$ cat src/rtl/trace_pkg.sv
// Shared encodings for the retired-instruction trace buffer: capture modes,
// FSM states, record field layout and commit flag bit positions.
package trace_pkg;

  typedef enum logic [1:0] {
    MODE_OFF  = 2'd0,
    MODE_WRAP = 2'd1,
    MODE_FILL = 2'd2,
    MODE_TRIG = 2'd3
  } mode_e;

  typedef enum logic [1:0] {
    ST_IDLE    = 2'd0,
    ST_CAPTURE = 2'd1,
    ST_POST    = 2'd2,
    ST_FROZEN  = 2'd3
  } state_e;

  localparam int INSTR_W = 32;
  localparam int FLAGS_W = 3;

  // Bit positions inside the 3-bit {MemWrite, RegWrite, PCSrc} flag field
  localparam int FLAG_PCSRC    = 0;
  localparam int FLAG_REGWRITE = 1;
  localparam int FLAG_MEMWRITE = 2;

  // Record layout, LSB first: flags, alu, instr, pc
  localparam int FLAGS_LSB = 0;
  localparam int ALU_LSB   = FLAGS_W;

  function automatic int instr_lsb(input int xlen);
    return ALU_LSB + xlen;
  endfunction

  function automatic int pc_lsb(input int xlen);
    return ALU_LSB + xlen + INSTR_W;
  endfunction

  function automatic int rec_width(input int xlen);
    return 2 * xlen + INSTR_W + FLAGS_W;
  endfunction

endpackage

$ cat src/rtl/trace_ram.sv
// Trace record storage: one synchronous write port and one asynchronous read
// port, so the oldest entry can be presented and popped every cycle.
module trace_ram #(
  parameter int DEPTH = 16,
  parameter int PTR_W = $clog2(DEPTH),
  parameter int REC_W = 99
) (
  input  logic             clk,
  input  logic             we,
  input  logic [PTR_W-1:0] waddr,
  input  logic [REC_W-1:0] wdata,
  input  logic [PTR_W-1:0] raddr,
  output logic [REC_W-1:0] rdata
);

  logic [REC_W-1:0] mem [DEPTH];

  always_ff @(posedge clk) begin
    if (we) mem[waddr] <= wdata;
  end

  assign rdata = mem[raddr];

endmodule

$ cat src/rtl/trace_buffer.sv
// Retired-instruction trace buffer: captures commit records in WRAP, FILL or
// PC-triggered mode, then freezes and drains oldest-first over valid/ready.
module trace_buffer
  import trace_pkg::*;
#(
  parameter int XLEN  = 32,
  parameter int DEPTH = 16,
  parameter int PTR_W = $clog2(DEPTH),
  parameter int REC_W = rec_width(XLEN)
) (
  input  logic             clk,
  input  logic             rst,
  input  logic             commit_valid,
  input  logic [XLEN-1:0]  commit_pc,
  input  logic [31:0]      commit_instr,
  input  logic [XLEN-1:0]  commit_alu,
  input  logic [2:0]       commit_flags,
  input  logic [1:0]       cfg_mode,
  input  logic [XLEN-1:0]  cfg_trig_pc,
  input  logic [PTR_W:0]   cfg_post,
  input  logic             arm,
  input  logic             stop,
  output logic             rd_valid,
  input  logic             rd_ready,
  output logic [REC_W-1:0] rd_data,
  output logic [PTR_W:0]   count,
  output logic [1:0]       state,
  output logic             overflow,
  output logic             triggered
);

  localparam logic [PTR_W:0] FULL_CNT = (PTR_W+1)'(DEPTH);
  localparam logic [PTR_W:0] LAST_CNT = (PTR_W+1)'(DEPTH - 1);
  localparam logic [PTR_W:0] ONE_CNT  = (PTR_W+1)'(1);

  state_e           cur_state, nxt_state;
  mode_e            mode_q;
  logic [XLEN-1:0]  trig_pc_q;
  logic [PTR_W:0]   post_cfg_q, post_cnt, count_q, post_sat;
  logic [PTR_W-1:0] wr_ptr, rd_ptr;
  logic             overflow_q, triggered_q;
  logic             do_write, do_pop, trig_hit, full;
  logic [REC_W-1:0] wr_rec, ram_rd;

  assign full     = (count_q == FULL_CNT);
  assign trig_hit = (mode_q == MODE_TRIG) && (commit_pc == trig_pc_q);
  assign post_sat = (cfg_post > LAST_CNT) ? LAST_CNT : cfg_post;
  assign wr_rec   = {commit_pc, commit_instr, commit_alu, commit_flags};
  assign rd_valid = (cur_state == ST_FROZEN) && (count_q != '0);
  assign rd_data  = rd_valid ? ram_rd : '0;

  assign count     = count_q;
  assign state     = cur_state;
  assign overflow  = overflow_q;
  assign triggered = triggered_q;

  trace_ram #(.DEPTH(DEPTH), .PTR_W(PTR_W), .REC_W(REC_W)) u_ram (
    .clk   (clk),
    .we    (do_write),
    .waddr (wr_ptr),
    .wdata (wr_rec),
    .raddr (rd_ptr),
    .rdata (ram_rd)
  );

  always_ff @(posedge clk or negedge rst) begin
    if (!rst) cur_state <= ST_IDLE;
    else      cur_state <= nxt_state;
  end

  // arm overrides everything; stop is applied after the commit rules so the
  // same-cycle commit is still written before freezing
  always_comb begin
    nxt_state = cur_state;
    do_write  = 1'b0;
    do_pop    = 1'b0;
    if (arm) begin
      nxt_state = (cfg_mode == MODE_OFF) ? ST_IDLE : ST_CAPTURE;
    end else begin
      case (cur_state)
        ST_CAPTURE: begin
          do_write = commit_valid;
          if (commit_valid) begin
            if (mode_q == MODE_FILL && count_q == LAST_CNT)
              nxt_state = ST_FROZEN;
            else if (trig_hit)
              nxt_state = (post_cfg_q == '0) ? ST_FROZEN : ST_POST;
          end
          if (stop) nxt_state = ST_FROZEN;
        end
        ST_POST: begin
          do_write = commit_valid;
          if (commit_valid && post_cnt == ONE_CNT) nxt_state = ST_FROZEN;
          if (stop) nxt_state = ST_FROZEN;
        end
        ST_FROZEN: begin
          do_pop = rd_valid && rd_ready;
          if (do_pop && count_q == ONE_CNT) nxt_state = ST_IDLE;
        end
        default: ;
      endcase
    end
  end

  always_ff @(posedge clk or negedge rst) begin
    if (!rst) begin
      mode_q      <= MODE_OFF;
      trig_pc_q   <= '0;
      post_cfg_q  <= '0;
      post_cnt    <= '0;
      count_q     <= '0;
      wr_ptr      <= '0;
      rd_ptr      <= '0;
      overflow_q  <= 1'b0;
      triggered_q <= 1'b0;
    end else if (arm) begin
      mode_q      <= mode_e'(cfg_mode);
      trig_pc_q   <= cfg_trig_pc;
      post_cfg_q  <= post_sat;
      post_cnt    <= '0;
      count_q     <= '0;
      wr_ptr      <= '0;
      rd_ptr      <= '0;
      overflow_q  <= 1'b0;
      triggered_q <= 1'b0;
    end else begin
      if (do_write) begin
        wr_ptr <= wr_ptr + 1'b1;
        // FILL never reaches a full write in capture, so full means overwrite
        if (full) begin
          rd_ptr     <= rd_ptr + 1'b1;
          overflow_q <= 1'b1;
        end else begin
          count_q <= count_q + 1'b1;
        end
        if (cur_state == ST_CAPTURE && trig_hit) begin
          triggered_q <= 1'b1;
          post_cnt    <= post_cfg_q;
        end
        if (cur_state == ST_POST) post_cnt <= post_cnt - 1'b1;
      end
      if (do_pop) begin
        rd_ptr  <= rd_ptr + 1'b1;
        count_q <= count_q - 1'b1;
      end
    end
  end

endmodule

$ cat config.mk
export PLATFORM = asap7
export DESIGN_NAME = trace_buffer
export DESIGN_NICKNAME = d
export VERILOG_FILES = /design/src/rtl/trace_pkg.sv /design/src/rtl/trace_ram.sv /design/src/rtl/trace_buffer.sv
export SDC_FILE = /design/constraint.sdc
export NUM_CORES = 1
export LEC_CHECK = 0
export CAP_MARGIN = 20
export CORE_AREA = 1 1 58.2 35.6
export CORNER = TC
export DETAILED_ROUTE_END_ITERATION = 8
export DIE_AREA = 0 0 59.2 36.6
export DONT_BUFFER_PORTS = 1
export PLACE_DENSITY = 0.77
export SYNTH_ARGS = -nofsm -noshare
export SYNTH_HDL_FRONTEND = slang
export SYNTH_SLANG_ARGS = --single-unit
$ cat constraint.sdc
# times in ps, capacitances in fF
create_clock -name clk -period 340 [get_ports clk]
set_input_delay 68 -clock clk [delete_from_list [all_inputs] [get_ports clk]]
set_output_delay 68 -clock clk [all_outputs]
set_load 1 [all_outputs]
Word level (Yosys, flattened, before mapping). Memory sizes are Yosys's and may differ from the RTL's. Index checks and enable logic that the tools add are counted.

Flip-flop bits (word level): 61. RAM bits: 1584. Input port bits: 144. Output and inout bits: 109. Logic and storage cells: 95. Memories kept: 1.

Memories: u_ram.mem (words 16, bits a word 99, read ports 1, clocked after Yosys merged registers in 0, write ports 1, RTL line trace_ram.sv:16) `logic [REC_W-1:0] mem [DEPTH];`.

$add $sub $neg: 5. Order comparisons: 1. Equal/unequal tests: 15. Mux-type cells: 39. Reduce and logical (&&, ||, !) cells: 24.

Operators by type and width (count): $mux W99 (1); $mux W5 (9); $eq A32 B32 Y1 (1); $mux W4 (6); $mux W2 (8); $mux W1 (14); $eq A5 B1 Y1 const B (2); $reduce_and A2 Y1 (5); $sub A5 B1 Y5 const B (2); $reduce_bool A3 Y1 (3); $add A4 B1 Y4 const B (2); $eq A2 B2 Y1 const B (4); $ne A4 B4 Y1 const B (2); $logic_and A1 B1 Y1 (7); $pmux W2 S3 (1); $reduce_bool A2 Y1 (3); $add A5 B1 Y5 const B (1); $eq A5 B4 Y1 const B (1); $eq A5 B5 Y1 const B (1); $gt A5 B4 Y1 const B (1); $logic_not A5 Y1 (1); $ne A5 B5 Y1 const B (1); $reduce_and A5 Y1 (1); $reduce_bool A5 Y1 (1); 6 further kinds (6).

Logic depth before layout (Yosys ltp). Gate-level depths: netlist of the first run.

Depth after elaboration: 8. Gate-level depth with buffers: 11. Mapped depth without buffers: 7.

Modules after synthesis. From an unflattened synthesis of the first run, not the netlist that was laid out.

Cells, all modules: 8680. Area, all modules: 1094.579 um^2.

By module, submodules not included: trace_ram (times used 1, cells an instance 8227, area each 1034.888 um^2, seq. area each 461.894 um^2); trace_buffer (times used 1, cells an instance 453, area each 59.691 um^2, seq. area each 22.745 um^2).

Worst setup path after synthesis of the first run. OpenSTA, ideal clock, no wires.

Kind: register to output. Start: register rd_ptr[0]. End: output port rd_data[24]. Arrival time: 309.7 ps. Data required time: 272.0 ps. Slack: -37.7 ps. Stages on the path, launching flop included: 10. Cell sequence: DFFASRHQNx1 BUFx3 BUFx3 BUFx2 BUFx3 BUFx2 NAND2x1 OA211x2 OA211x2 OA21x2.

Word-level cells in the longest chain between the ends: 2.

Ends and longest elaborated chain: from (decl) (RTL line trace_buffer.sv:40) `logic [PTR_W-1:0] wr_ptr, rd_ptr;`; from (signal assigned) (RTL line trace_buffer.sv:131) `rd_ptr <= rd_ptr + 1'b1;`; from (signal assigned) (RTL line trace_buffer.sv:143) `rd_ptr <= rd_ptr + 1'b1;`; $mem_v2 Z16 W99; $mux W99 (RTL line trace_buffer.sv:50) `assign rd_data = rd_valid ? ram_rd : '0;`; to (decl) (RTL line trace_buffer.sv:25) `output logic [REC_W-1:0] rd_data,`.

No other way between the ends.

Worst setup path after layout of the first run.
Start: register rd_ptr[0]. End: output port rd_data[93].

The elaborated chain is that of the path after synthesis.

==> run summary, run 1 <==
For this run, the detailed router's first-pass iteration total came to 4. At the end of the flow, the number of nets in the layout was 9209. In the synthesized netlist the dominant register cell turns out to be DFFHQNx1_ASAP7_75t_R. Setup skew after layout: 18.2 ps. The detail route stage leaves a number of antenna-violating nets equal to 0.

The tools report the sum of overflow across all layers after global routing as 0. The path class of the tightest hold or removal check is in2reg. The element type at the critical path end is an output port. The run gives 272 ps as the critical path data required time. The detailed router placed 79.9k vias in this run. The logs give 56.8% for the initial core utilization and 14.5% for the global-route usage over all layers. Setup total negative slack on the finished layout was measured at -66038 ps. Row generation in the floorplan step produced 127 rows. Worst min-delay path startpoint: commit_pc[14].

The final reports fail on negative setup slack. The final weighted congestion in routability-driven placement was 0.583. The run gives 1.94 GHz as the fmax. The clock passes through at most 3 buffers.

The path with the worst hold slack has its endpoint at u_ram.mem[6][81]. The average instance in the mapped netlist occupies 0.126 um^2. The end of the worst register-to-register path was u_ram.mem[8][14]. The number of maximum-capacitance constraint violations was 0; the share of cells above drive strength 1 was 28.3%.

The leakage power summed over all cells came out at 1.32 uW. The post-synthesis simple-gate area fraction was 22.7%. STA classifies the critical path startpoint as a flop.

Summing all non-filler instances in the final layout gives an area of 0.00122 mm^2. The post-synthesis instance area came out at 0.00111 mm^2. Counting flops with an async set or reset pin after synthesis yields a share of 3.65%. For the total of fill cells in the finished design, the log shows 9172. TritonCTS built the clock tree. Final hold violation count: 0.

Of the total synthesized cell area, the portion taken by full adders, half adders and majority gates is 0%. The run gives 20100 uW as the overall power of the completed layout. The kind of critical path was reg2out. Clock tree synthesis selected as its root buffer the cell BUFx16f_ASAP7_75t_R.

The number of H-tree branching levels is 3, and the count of unique library cells instantiated by Yosys is 39. The post-synthesis xor/xnor area fraction was 0.485%. After clock tree synthesis, the clock-pin slew on the worst setup and hold paths is 27 ps.

The power per unit of standard cell area came out at 16500 mW/mm^2. The logs give 69.5k for the number of global-route vias before repair and 1672 for the count of endpoints failing setup in the final report. Of all nets on the critical path, the largest fanout is 21. The pre-CTS setup slack was -73.5 ps; the instance area after placement was 0.00113 mm^2. Main combinational cell family by area after synthesis: compound AO/OA/AOI/OAI gates. The worst hold path depth was 2; the first-pass GRT wire length was 40100 um.

The synthesized netlist devotes 25.8% of its cell area to compound gates. The run finished, with violations left. Count of unresolved DRC violations after routing: 0. The final critical-path required period came out at 517 ps. The worst pin sits at a relative slew slack of 42.7%.

Setup repair after global routing could not meet its margin everywhere. The clock reaches the later pin of the worst-skew pair after 108 ps. The register-to-register setup slack is -68 ps, and the via-per-instance ratio is 8.40. The area overhead of the layout relative to synthesis is 9.80%.

The actual slew at the worst max-slew pin is 183 ps, and the half-perimeter wire length after detailed placement is 17500 um. For this block, the routed nets add up to 27400 um of wire. Pin placement for this block handled 253 I/O pins. The largest area contributor in the netlist is DFFHQNx1_ASAP7_75t_R.

The number of pins with negative max-slew slack in the final report was 0; the portion of the clock cycle consumed by the worst path in the final layout was 152%. Mean routed wirelength per cell: 2.88 um. The worst vdd rail ir drop was 9.14 mV; the number of port buffers was 0. The logs give 1644 for the total number of clock tree sinks and 43.6% for the share of the yosys chip area belonging to registers. The worst reg-to-reg path cell count is 9, and the overall die height is 36.6 um. After technology mapping, the gate count stands at 8817. The run gives 0.00217 mm^2 as the area of the die.

The worst register-to-register path begins at state[0]. The number of warnings reported in the yosys synthesis log came out at 1. Clock tree synthesis inserted a total of 80 buffers.

In the post-synthesis netlist, the biggest area contributors are DFFHQNx1_ASAP7_75t_R, AO21x1_ASAP7_75t_R, NOR2x1_ASAP7_75t_R. The synthesized design contains 1644 register bits. Data arrival time at the worst-slack endpoint: 449 ps.

In this run the horizontal extent of the chip is 59.2 um. The run gives 105 as the pin count of the biggest net entering global routing. The logs give 0 for the number of diodes and 0.00196 mm^2 for the area of the placeable core. The detailed router finished its first iteration with 2054 violations. The area share of the leading cell type in the synthesized netlist is 41.5%, and the final setup slack of the worst path is -177 ps.
[cell usage in the layout, fill, tap and decap left out, types with 12 or more instances in the layout]
cell type                count
OR2x2_ASAP7_75t_R          105
OA21x2_ASAP7_75t_R         374
DFFHQNx1_ASAP7_75t_R      1584
BUFx24_ASAP7_75t_R          94
OA211x2_ASAP7_75t_R        362
AO21x1_ASAP7_75t_R        2195
BUFx2_ASAP7_75t_R          347
XOR2x2_ASAP7_75t_R          20
AND2x4_ASAP7_75t_R          40
AND4x1_ASAP7_75t_R          14
BUFx6f_ASAP7_75t_R         248
AND3x1_ASAP7_75t_R         180
BUFx10_ASAP7_75t_R          25
INVx1_ASAP7_75t_R          344
OR3x1_ASAP7_75t_R          207
OAI21x1_ASAP7_75t_R        106
DFFASRHQNx1_ASAP7_75t_R     60
BUFx4f_ASAP7_75t_R          31
INVx3_ASAP7_75t_R           12
BUFx3_ASAP7_75t_R          244
TIEHIx1_ASAP7_75t_R         60
NAND2x1_ASAP7_75t_R        240
NOR2x1_ASAP7_75t_R        1525
AND2x2_ASAP7_75t_R         545
BUFx12f_ASAP7_75t_R         68
[metal layers]
layer | track usage [%] | wire, um
M3 | 27.3 | 12200
M6 | 0 | 5
M4 | 4.30 | 4530
M7 | 0 | 0
M2 | 37.6 | 10100
M5 | 1.85 | 532
[final cells by class]
class / count / area [um^2] / share of cell area [%]
multi-input combinational: 5968 / 549 / 45.0
sequential: 1644 / 485 / 39.7
timing repair buffer: 956 / 112 / 9.16
clock buffer: 124 / 42.8 / 3.50
inverter: 353 / 16.1 / 1.31
tap: 383 / 11.2 / 0.915
clock inverter: 22 / 2.62 / 0.215
tie: 60 / 2.62 / 0.215
timing repair inverter: 2 / 0.335 / 0.0275
[power breakdown]
part	leakage [uW]	internal, uW	switching (uW)
combinational	0.892	4050	3300
sequential	0.352	7250	633
clock	0.0711	2840	2030
[sequential cells by signal, summed over array words and instances (netlist names)]
register / flops
trig_pc_q: 32
post_cnt: 5
overflow: 1
state: 2
post_cfg_q: 4
rd_ptr: 4
mode_q: 2
count: 5
wr_ptr: 4
triggered: 1
u_ram.mem: 1584
[through the flow]
step                      util (%)  hold slack [ps]  std cells
final                         62.3             11.9       9512
after global routing          62.3             7.57       9512
after CTS                     61.8            0.318       9472
after detailed placement      57.5             48.2       8946
after global placement        57.5             48.4       8946
after floorplan                  -             46.8       8876
[cells in the mapped netlist (20+ instances only)]
cell	number
OA21x2_ASAP7_75t_R	374
BUFx2_ASAP7_75t_R	712
AND3x1_ASAP7_75t_R	186
BUFx3_ASAP7_75t_R	99
OA211x2_ASAP7_75t_R	362
INVx1_ASAP7_75t_R	353
XOR2x2_ASAP7_75t_R	20
OR3x1_ASAP7_75t_R	207
AO21x1_ASAP7_75t_R	2195
NOR2x1_ASAP7_75t_R	1529
DFFHQNx1_ASAP7_75t_R	1584
OR2x2_ASAP7_75t_R	105
NAND2x1_ASAP7_75t_R	244
AND2x2_ASAP7_75t_R	587
DFFASRHQNx1_ASAP7_75t_R	60
OAI21x1_ASAP7_75t_R	106
BUFx6f_ASAP7_75t_R	20
[kinds of logic (layout without fill, tap and decap cells)]
logic type,after synthesis,count (layout)
flip-flops,1644,1644
other,1,60
buffers and inverters,1204,1457
XOR/XNOR,33,33
AND/OR/NAND/NOR,2881,2881
AO/OA/AOI/OAI,3054,3054
[worst max-delay path by stage]
stage / startpoint / end / cells past startpoint
floorplan: rd_ptr[0] / rd_data[86] / 10
global route: rd_ptr[0] / rd_data[56] / 11
detailed placement: rd_ptr[0] / rd_data[78] / 11
CTS: rd_ptr[0] / rd_data[30] / 11
global placement: rd_ptr[0] / rd_data[78] / 11
finish: rd_ptr[0] / rd_data[93] / 10
[repair_timing]
action	CTS	global route
hold buffers	340	0
gates cloned	25	17
setup buffers	15	23
endpoints found under the hold margin	1704	0
setup endpoints to repair	1498	1544
pin swaps	27	54
[worst max-delay path, stage by stage (launching register included)]
cell and delay, ps:
DFFASRHQNx1_ASAP7_75t_R 63, BUFx3_ASAP7_75t_R 28, BUFx12f_ASAP7_75t_R 28, INVx11_ASAP7_75t_R 16, BUFx24_ASAP7_75t_R 32, BUFx12f_ASAP7_75t_R 27
AO21x1_ASAP7_75t_R 27, OA211x2_ASAP7_75t_R 31, OR3x1_ASAP7_75t_R 30, INVx1_ASAP7_75t_R 12, OA21x2_ASAP7_75t_R 28
Note: power is estimated with default switching activity, not from simulation.
==> inputs of run 2 (changes only) <==
- CORE_AREA: 1 1 58.2 35.6 -> 1 1 44.2 87.5
- DIE_AREA: 0 0 59.2 36.6 -> 0 0 45.2 88.5
- PLACE_DENSITY: 0.77 -> default
==> run summary, run 2 (synthesized netlist as in run 1, its figures left out) <==
The tools report the M4 wire length as 3090 um (-32%). The routed length on M2 was 12400 um (+22%). Insertion delay to the later sink of the worst-skew pair: 111 ps (+3 ps). The die extent in x is 45.2 um (-24%). The critical path goes through BUFx3 > BUFx12f > CKINVDCx16 > BUFx6f > BUFx12f > AO21x1 > OR2x2 > OA211x2 > OR3x1 > INVx1 > OA21x2. The run gives 78.9k (-1.2%) as the total number of vias. For the number of maximum-capacitance constraint violations, the log shows 0 (unchanged). Largest stage delay on the critical path: 65 ps (+2 ps). STA classifies the critical path startpoint as a flop.

The power per unit of standard cell area is 16300 mW/mm^2 (-0.69%), and the final setup slack of the worst path is -193 ps (-15.9 ps). The critical path data required time came out at 272 ps (about the same). For the worst vdd rail ir drop, the log shows 10.2 mV (+12%). The final weighted congestion in routability-driven placement is 0.558 (-4.4%), and the total of fill cells in the finished design is 16.3k (+78%).

The final reports fail on negative setup slack. The number of port buffers is 0 (unchanged), and the clock input transition at the sequential cells of the worst setup and hold paths is 21 ps (-6 ps). The number of diodes came out at 0 (unchanged). The worst-case headroom to the max-slew limit was 47.3% (+4.6 points). The clock tree root buffer cell was BUFx24_ASAP7_75t_R. The logs give 34.2% (-28 points) for the utilization of the core after routing and 465 ps (+16 ps) for the data arrival time at the worst-slack endpoint. The final critical-path required period came out at 533 ps (+15.9 ps). The count of unresolved DRC violations after routing came out at 0 (unchanged). The number of DRC violations after detailed-routing iteration 0 was 1744 (-15%). The area of the placeable core was 0.00373 mm^2 (+90%). For the number of global-route vias before repair, the log shows 67.9k (-2.3%). Count of endpoints failing setup in the final report: 1515 (-9.4%).

The area overhead of the layout relative to synthesis works out to 14.6%. The tools report the count of nets left with antenna violations after detail routing as 0 (unchanged). The library cells used most frequently in the layout, excluding fill and tap cells, are AO21x1_ASAP7_75t_R, DFFHQNx1_ASAP7_75t_R, NOR2x1_ASAP7_75t_R. The placed instance count was 9465 (+5.8%); the length of the first detailed-routing pass in iterations was 4 (unchanged).

The run gives 80 (-24%) as the pin count of the biggest net entering global routing. TritonCTS built the clock tree. The first-pass GRT wire length is 42200 um (+5.1%). Actual slew at the worst max-slew pin: 169 ps (-14.7 ps). The wire length after detailed routing is 29500 um (+8.0%). The CTS buffer count is 88 (+10%), and the number of H-tree branching levels is 3 (unchanged).

The fmax is 1.88 GHz (-3.0%), and the global-route usage over all layers is 8.41% (-6.1 points). The tools report the final setup TNS as -40779 ps (+25259 ps). The flip-flop count of the largest register, all copies and words added works out to 1584 (unchanged). More flip-flops sit in one register than any other, and that register is u_ram.mem. The via-per-instance ratio was 7.77 (-7.5%); the maximum buffer depth of the clock tree was 3 (unchanged). STA classifies the critical path endpoint as an output port.

The area of the die came out at 0.00400 mm^2 (+85%). In this run the worst hold path is classified as in2reg. The critical path is of the reg2out type. The largest individual stage delay along the critical path comes from the cell DFFASRHQNx1_ASAP7_75t_R.

The count of buffering cells on the critical path with inverters included is 6 (unchanged). Category of cells accounting for the largest share of critical-path delay: buffers and inverters. The sum of overflow across all layers after global routing was 0 (unchanged).

Leakage power summed over all cells: 1.41 uW (+7.2%). In this design, the critical path's most frequently occurring cell is BUFx12f_ASAP7_75t_R. The overall die height is 88.5 um (+140%).

The pre-CTS setup slack came out at -81.4 ps (-7.89 ps). In the final layout, the registers with the most flip-flops are u_ram.mem (1584), trig_pc_q (32). Setup repair after global routing could not meet its margin everywhere.

The mean routed wirelength per cell was 2.91 um (+1.1%); the number of cell rows was 320 (+150%). The tools report the total number of clock tree sinks as 1644 (unchanged). The run gives 9433 (+2.4%) as the number of nets in the final layout.

The library cell used most frequently in the layout, excluding fill and tap cells, is AO21x1_ASAP7_75t_R. The run gives 253 (unchanged) as the number of primary I/O pins. The flow ran to the end, but the final reports show violations.

The number of standard cells in the layout, taps in and fillers out came out at 10.2k (+6.8%). The portion of the clock cycle consumed by the worst path in the final layout is 157% (+4.7 points), and the number of pins with negative max-slew slack in the final report is 0 (unchanged). M3 wirelength from detailed routing: 13800 um (+13%).

The run gives 0 (unchanged) as the final hold violation count. The half-perimeter wire length after detailed placement came out at 17900 um (+2.4%). The highest net fanout along the worst path was 37 (+76%); the share of cells above drive strength 1 was 30.7% (+2.4 points). The run gives 14.6 ps (-3.59 ps) as the setup skew after layout.

Initial core utilization: 29.8% (-27 points).
-- run 2: path summary, 6_finish.rpt --
check,depth (start not counted),slack (ps),to,startpoint
hold reg to reg,1,61,post_cnt[3],post_cnt[3]
setup reg to reg,10,-46,u_ram.mem[2][2],state[0]
min in group asynchronous,5,26,trig_pc_q[18],rst
hold / removal,4,19,count[0],rd_ready
setup / recovery,11,-193,rd_data[17],rd_ptr[0]
max in group asynchronous,5,261,post_cnt[1],rst
-- run 2: worst reg2reg max path, stage delays in order, from the launching register on --
cell	delay (ps)
DFFASRHQNx1_ASAP7_75t_R	61
BUFx3_ASAP7_75t_R	24
XOR2x1_ASAP7_75t_R	29
BUFx3_ASAP7_75t_R	24
AND3x4_ASAP7_75t_R	28
AND3x4_ASAP7_75t_R	35
AND3x4_ASAP7_75t_R	38
BUFx12f_ASAP7_75t_R	26
BUFx12f_ASAP7_75t_R	61
NOR2x1_ASAP7_75t_R	21
AO21x1_ASAP7_75t_R	17
-- run 2: per-stage QoR --
step	instance area (um^2)	hold WS, ps	total power [uW]
floorplan	1120	46.8	13800
global placement	1150	48.0	14600
detailed placement	1150	48.0	14700
CTS	1270	0.00713	20600
global route	1270	10.5	21400
finish	1270	19.1	20800
-- run 2: report_power, final --
group	switching, uW	internal, uW
clock network	2090	3190
logic	3350	4290
registers	646	7260
total	6090	14700
-- run 2: cell type report --
cell class	instances	area [um^2]	area share, %
clock buffers	139	48.3	3.79
clock inverters	21	2.13	0.167
inverters	353	16.0	1.26
multi-input cells	5968	553	43.4
flip-flops and latches	1644	485	38.0
well taps	801	23.4	1.83
tie cells	60	2.62	0.206
repair buffers	1173	144	11.3
repair inverters	1	0.190	0.0149
-- run 2: metal layers --
metal / share of wire [%] / vias up / global-route usage [%]
M3: 47 / 4364 / 16.6
M6: 0 / 0 / 0
M5: 0.97 / 0 / 0.835
M7: 0 / - / 0
M4: 10 / 230 / 1.92
M2: 42 / 44276 / 21.6
M1: - / 30061 / -
-- run 2: what timing repair did --
action                     4_1_cts  5_1_grt
gates cloned                    72       20
pin swaps                       69       33
hold buffers                   375        0
setup buffers                   60       10
setup endpoints to repair     1106     1651
hold endpoints to repair      1697        0
==> inputs of run 3 (changes only) <==
- CORE_AREA: 1 1 44.2 87.5 -> 1 1 38 75
- DIE_AREA: 0 0 45.2 88.5 -> 0 0 39 76
- clock period: 340 -> 441 ps (I/O delays scaled with it)
==> run summary, run 3 (synthesized netlist as in run 1, its figures left out) <==
The run finished, with violations left. The checks that failed: negative setup slack. The tools report the CTS buffer count as 81 (-8.0%). The top cell types in the final layout, fill and taps aside, are AO21x1_ASAP7_75t_R, DFFHQNx1_ASAP7_75t_R, NOR2x1_ASAP7_75t_R. The startpoint of the most critical register-to-register path is state[1]. The design internal power came out at 10700 uW (-27%). The final weighted congestion in routability-driven placement is 0.566 (+1.5%).

For the initial core utilization, the log shows 40.8% (+11 points). The master of the slowest instance on the critical path was DFFASRHQNx1_ASAP7_75t_R. Of the available clock period, the critical path in the final layout requires 127%. Setup repair after global routing could not meet its margin everywhere. The count of endpoints failing setup in the final report was 99 (-93%); the highest net fanout along the worst path was 51 (+38%). The tools report the number of nets in the final layout as 8977 (-4.8%). The tools report the total of fill cells in the finished design as 13.0k (-20%).

The final hold violation count is 0 (unchanged), and the actual slew at the worst max-slew pin is 270 ps (+101 ps). In this run the critical register-to-register path is captured at u_ram.mem[1][62]. The tools report the final setup TNS as -10634 ps (+30145 ps).

The tools report the number of cell rows as 273 (-15%). STA classifies the critical path startpoint as a flop. The logs give 15200 uW (-27%) for the overall power of the completed layout and 108 ps (-3 ps) for the insertion delay to the later sink of the worst-skew pair. The clock input transition at the sequential cells of the worst setup and hold paths is 18 ps (-4 ps). The number of pins with negative max-slew slack in the final report was 0 (unchanged); the number of diodes was 0 (unchanged). For the count of unresolved DRC violations after routing, the log shows 0 (unchanged).

The total number of clock tree sinks was 1644 (unchanged). The clock share of power was 25.5% (about the same); the area of the die was 0.00296 mm^2 (-26%). The critical path data required time is 353 ps (+81 ps), and the final cell area excluding filler cells is 0.00120 mm^2 (-6.1%). The net switching power is 4510 uW (-26%), and the flip-flop count of the largest register, all copies and words added is 1584 (unchanged). The leakage power summed over all cells is 1.23 uW (-12%). The root buffer cell chosen for the clock tree is BUFx16f_ASAP7_75t_R.

The critical path goes through BUFx10 > BUFx12f > AND2x2 > AO21x1 > OR2x2 > OA211x2 > OR3x1 > INVx1 > OA21x2. The number of H-tree branching levels was 3 (unchanged). The largest stage delay on the critical path works out to 73 ps (+7 ps). The mean routed wirelength per cell was 3.06 um (+5.3%). The worst hold path depth was 2 (-2). The worst reg-to-reg path cell count is 10 (unchanged), and the area overhead of the layout relative to synthesis is 7.55%. Total number of vias: 75.6k (-4.2%). The tightest min-delay check is of the in2reg type.

In the final layout, the registers with the most flip-flops are u_ram.mem (1584), trig_pc_q (32). The share of power burned in registers is 39.9% (+1.9 points), and the global-route usage over all layers is 11.4% (+3.0 points). The run gives 1.11 ps (+82.5 ps) as the pre-CTS setup slack. Leaving out fill and tap cells, the most frequent cell in the layout is AO21x1_ASAP7_75t_R. The wire length after detailed routing is 29300 um (-0.70%), and the half-perimeter wire length after detailed placement is 19100 um (+6.7%). The via-per-instance ratio came out at 7.89 (+1.6%).

TritonCTS built the clock tree. For the first-pass GRT wire length, the log shows 42100 um (-0.17%). The die extent in x is 39 um (-14%), and the number of primary I/O pins is 253 (unchanged). The tools report the worst-case headroom to the max-slew limit as 15.6% (-32 points). The setup skew after layout is 13.7 ps (-0.940 ps). The run gives 1.78 GHz as the fmax. The power per unit of standard cell area came out at 12700 mW/mm^2 (-22%). The worst setup path is captured at an output port.

The pin count of the biggest net entering global routing is 96 (+20%), and the number of global-route vias before repair is 68.7k (+1.2%). The final setup slack of the worst path is -120 ps (+72.7 ps). The number of DRC violations after detailed-routing iteration 0 was 1484 (-15%); the area of the placeable core was 0.00272 mm^2 (-27%).

The final critical-path required period is 561 ps, and the number of maximum-capacitance constraint violations is 0 (unchanged). The instance area after placement was 0.00112 mm^2 (-2.7%). The length of the first detailed-routing pass in iterations came out at 5 (+1). The tools report the fraction of power consumed by combinational cells as 34.6% (-2.1 points). The overall die height was 76 um (-14%). The destination of the worst hold path is overflow. The number of port buffers was 0 (unchanged); the switching share of power was 29.6% (+0.41 points).

The tools report the sum of overflow across all layers after global routing as 0 (unchanged). Share of cells above drive strength 1: 26.3% (-4.4 points). The startpoint identified for the worst hold timing path is arm. The data arrival time at the worst-slack endpoint was 473 ps (+8 ps); the register-to-register setup slack was 0.2 ps (+46 ps). For the worst vdd rail ir drop, the log shows 6.15 mV (-40%). The setup path with the least slack is of type reg2out. The count of nets left with antenna violations after detail routing is 0 (unchanged).

u_ram.mem holds more flip-flops than any other register. The maximum buffer depth of the clock tree is 3 (unchanged).
[run 3: metrics by stage]
step | util, % | cells | hold slack (ps)
2_1_floorplan | - | 8876 | 57.7
3_3_place_gp | 41.0 | 9111 | 60.4
3_5_place_dp | 41.0 | 9111 | 60.4
4_1_cts | 43.8 | 9562 | 0.162
5_1_grt | 43.9 | 9581 | 15.3
6_report | 43.9 | 9581 | 25.3
[run 3: worst max-delay path, delay by kind of cell (launching register included)]
kind | cells | cell delay [ps]
buf+inv | 3 | 82
compound gates | 3 | 79
simple gates | 3 | 94
flops | 1 | 73
[run 3: how the worst max path moves through the flow]
stage / slack, ps / cells after the start / start / end
2_1_floorplan: 43 / 9 / rd_ptr[0] / rd_data[24]
3_3_place_gp: 1 / 9 / rd_ptr[0] / rd_data[71]
3_5_place_dp: 1 / 9 / rd_ptr[0] / rd_data[71]
4_1_cts: -138 / 9 / rd_ptr[0] / rd_data[67]
5_1_grt: -141 / 10 / rd_ptr[0] / rd_data[92]
6_report: -120 / 9 / rd_ptr[0] / rd_data[67]
[run 3: repair_timing]
| action | in CTS | in global routing |
|---|---|---|
| hold endpoints to repair | 1690 | 0 |
| setup endpoints to repair | 100 | 101 |
| hold buffers | 289 | 0 |
| cloned | 3 | 7 |
| setup buffers | 11 | 12 |
| pin swaps | 7 | 14 |
[run 3: final cells by class]
type / count / area, um^2 / share of cell area, %
inverters: 353 / 15.6 / 1.31
flip-flops and latches: 1644 / 485 / 40.5
well taps: 683 / 19.9 / 1.67
multi-input cells: 5968 / 546 / 45.7
clock buffers: 121 / 44.4 / 3.71
tie cells: 60 / 2.62 / 0.219
repair buffers: 725 / 79.3 / 6.63
clock inverters: 27 / 3.40 / 0.284
[run 3: per-layer routing]
layer / track usage, % / wire length (um) / vias to the layer above / part of all wire (%)
M6: 0 / 0 / 0 / 0
M7: 0 / 0 / - / 0
M1: - / - / 29147 / -
M5: 2.07 / 758 / 0 / 2.6
M4: 2.32 / 2370 / 308 / 8.1
M3: 26.7 / 15900 / 3556 / 54
M2: 23.7 / 10300 / 42620 / 35
[run 3: power groups by stage]
stage / clock network (uW) / logic (uW) / registers (uW)
CTS: 3920 / 5190 / 6080
global route: 4030 / 5510 / 6100
finish: 3880 / 5270 / 6070
global placement: 0 / 4900 / 6230
floorplan: 0 / 4290 / 6170
detailed placement: 0 / 4910 / 6230
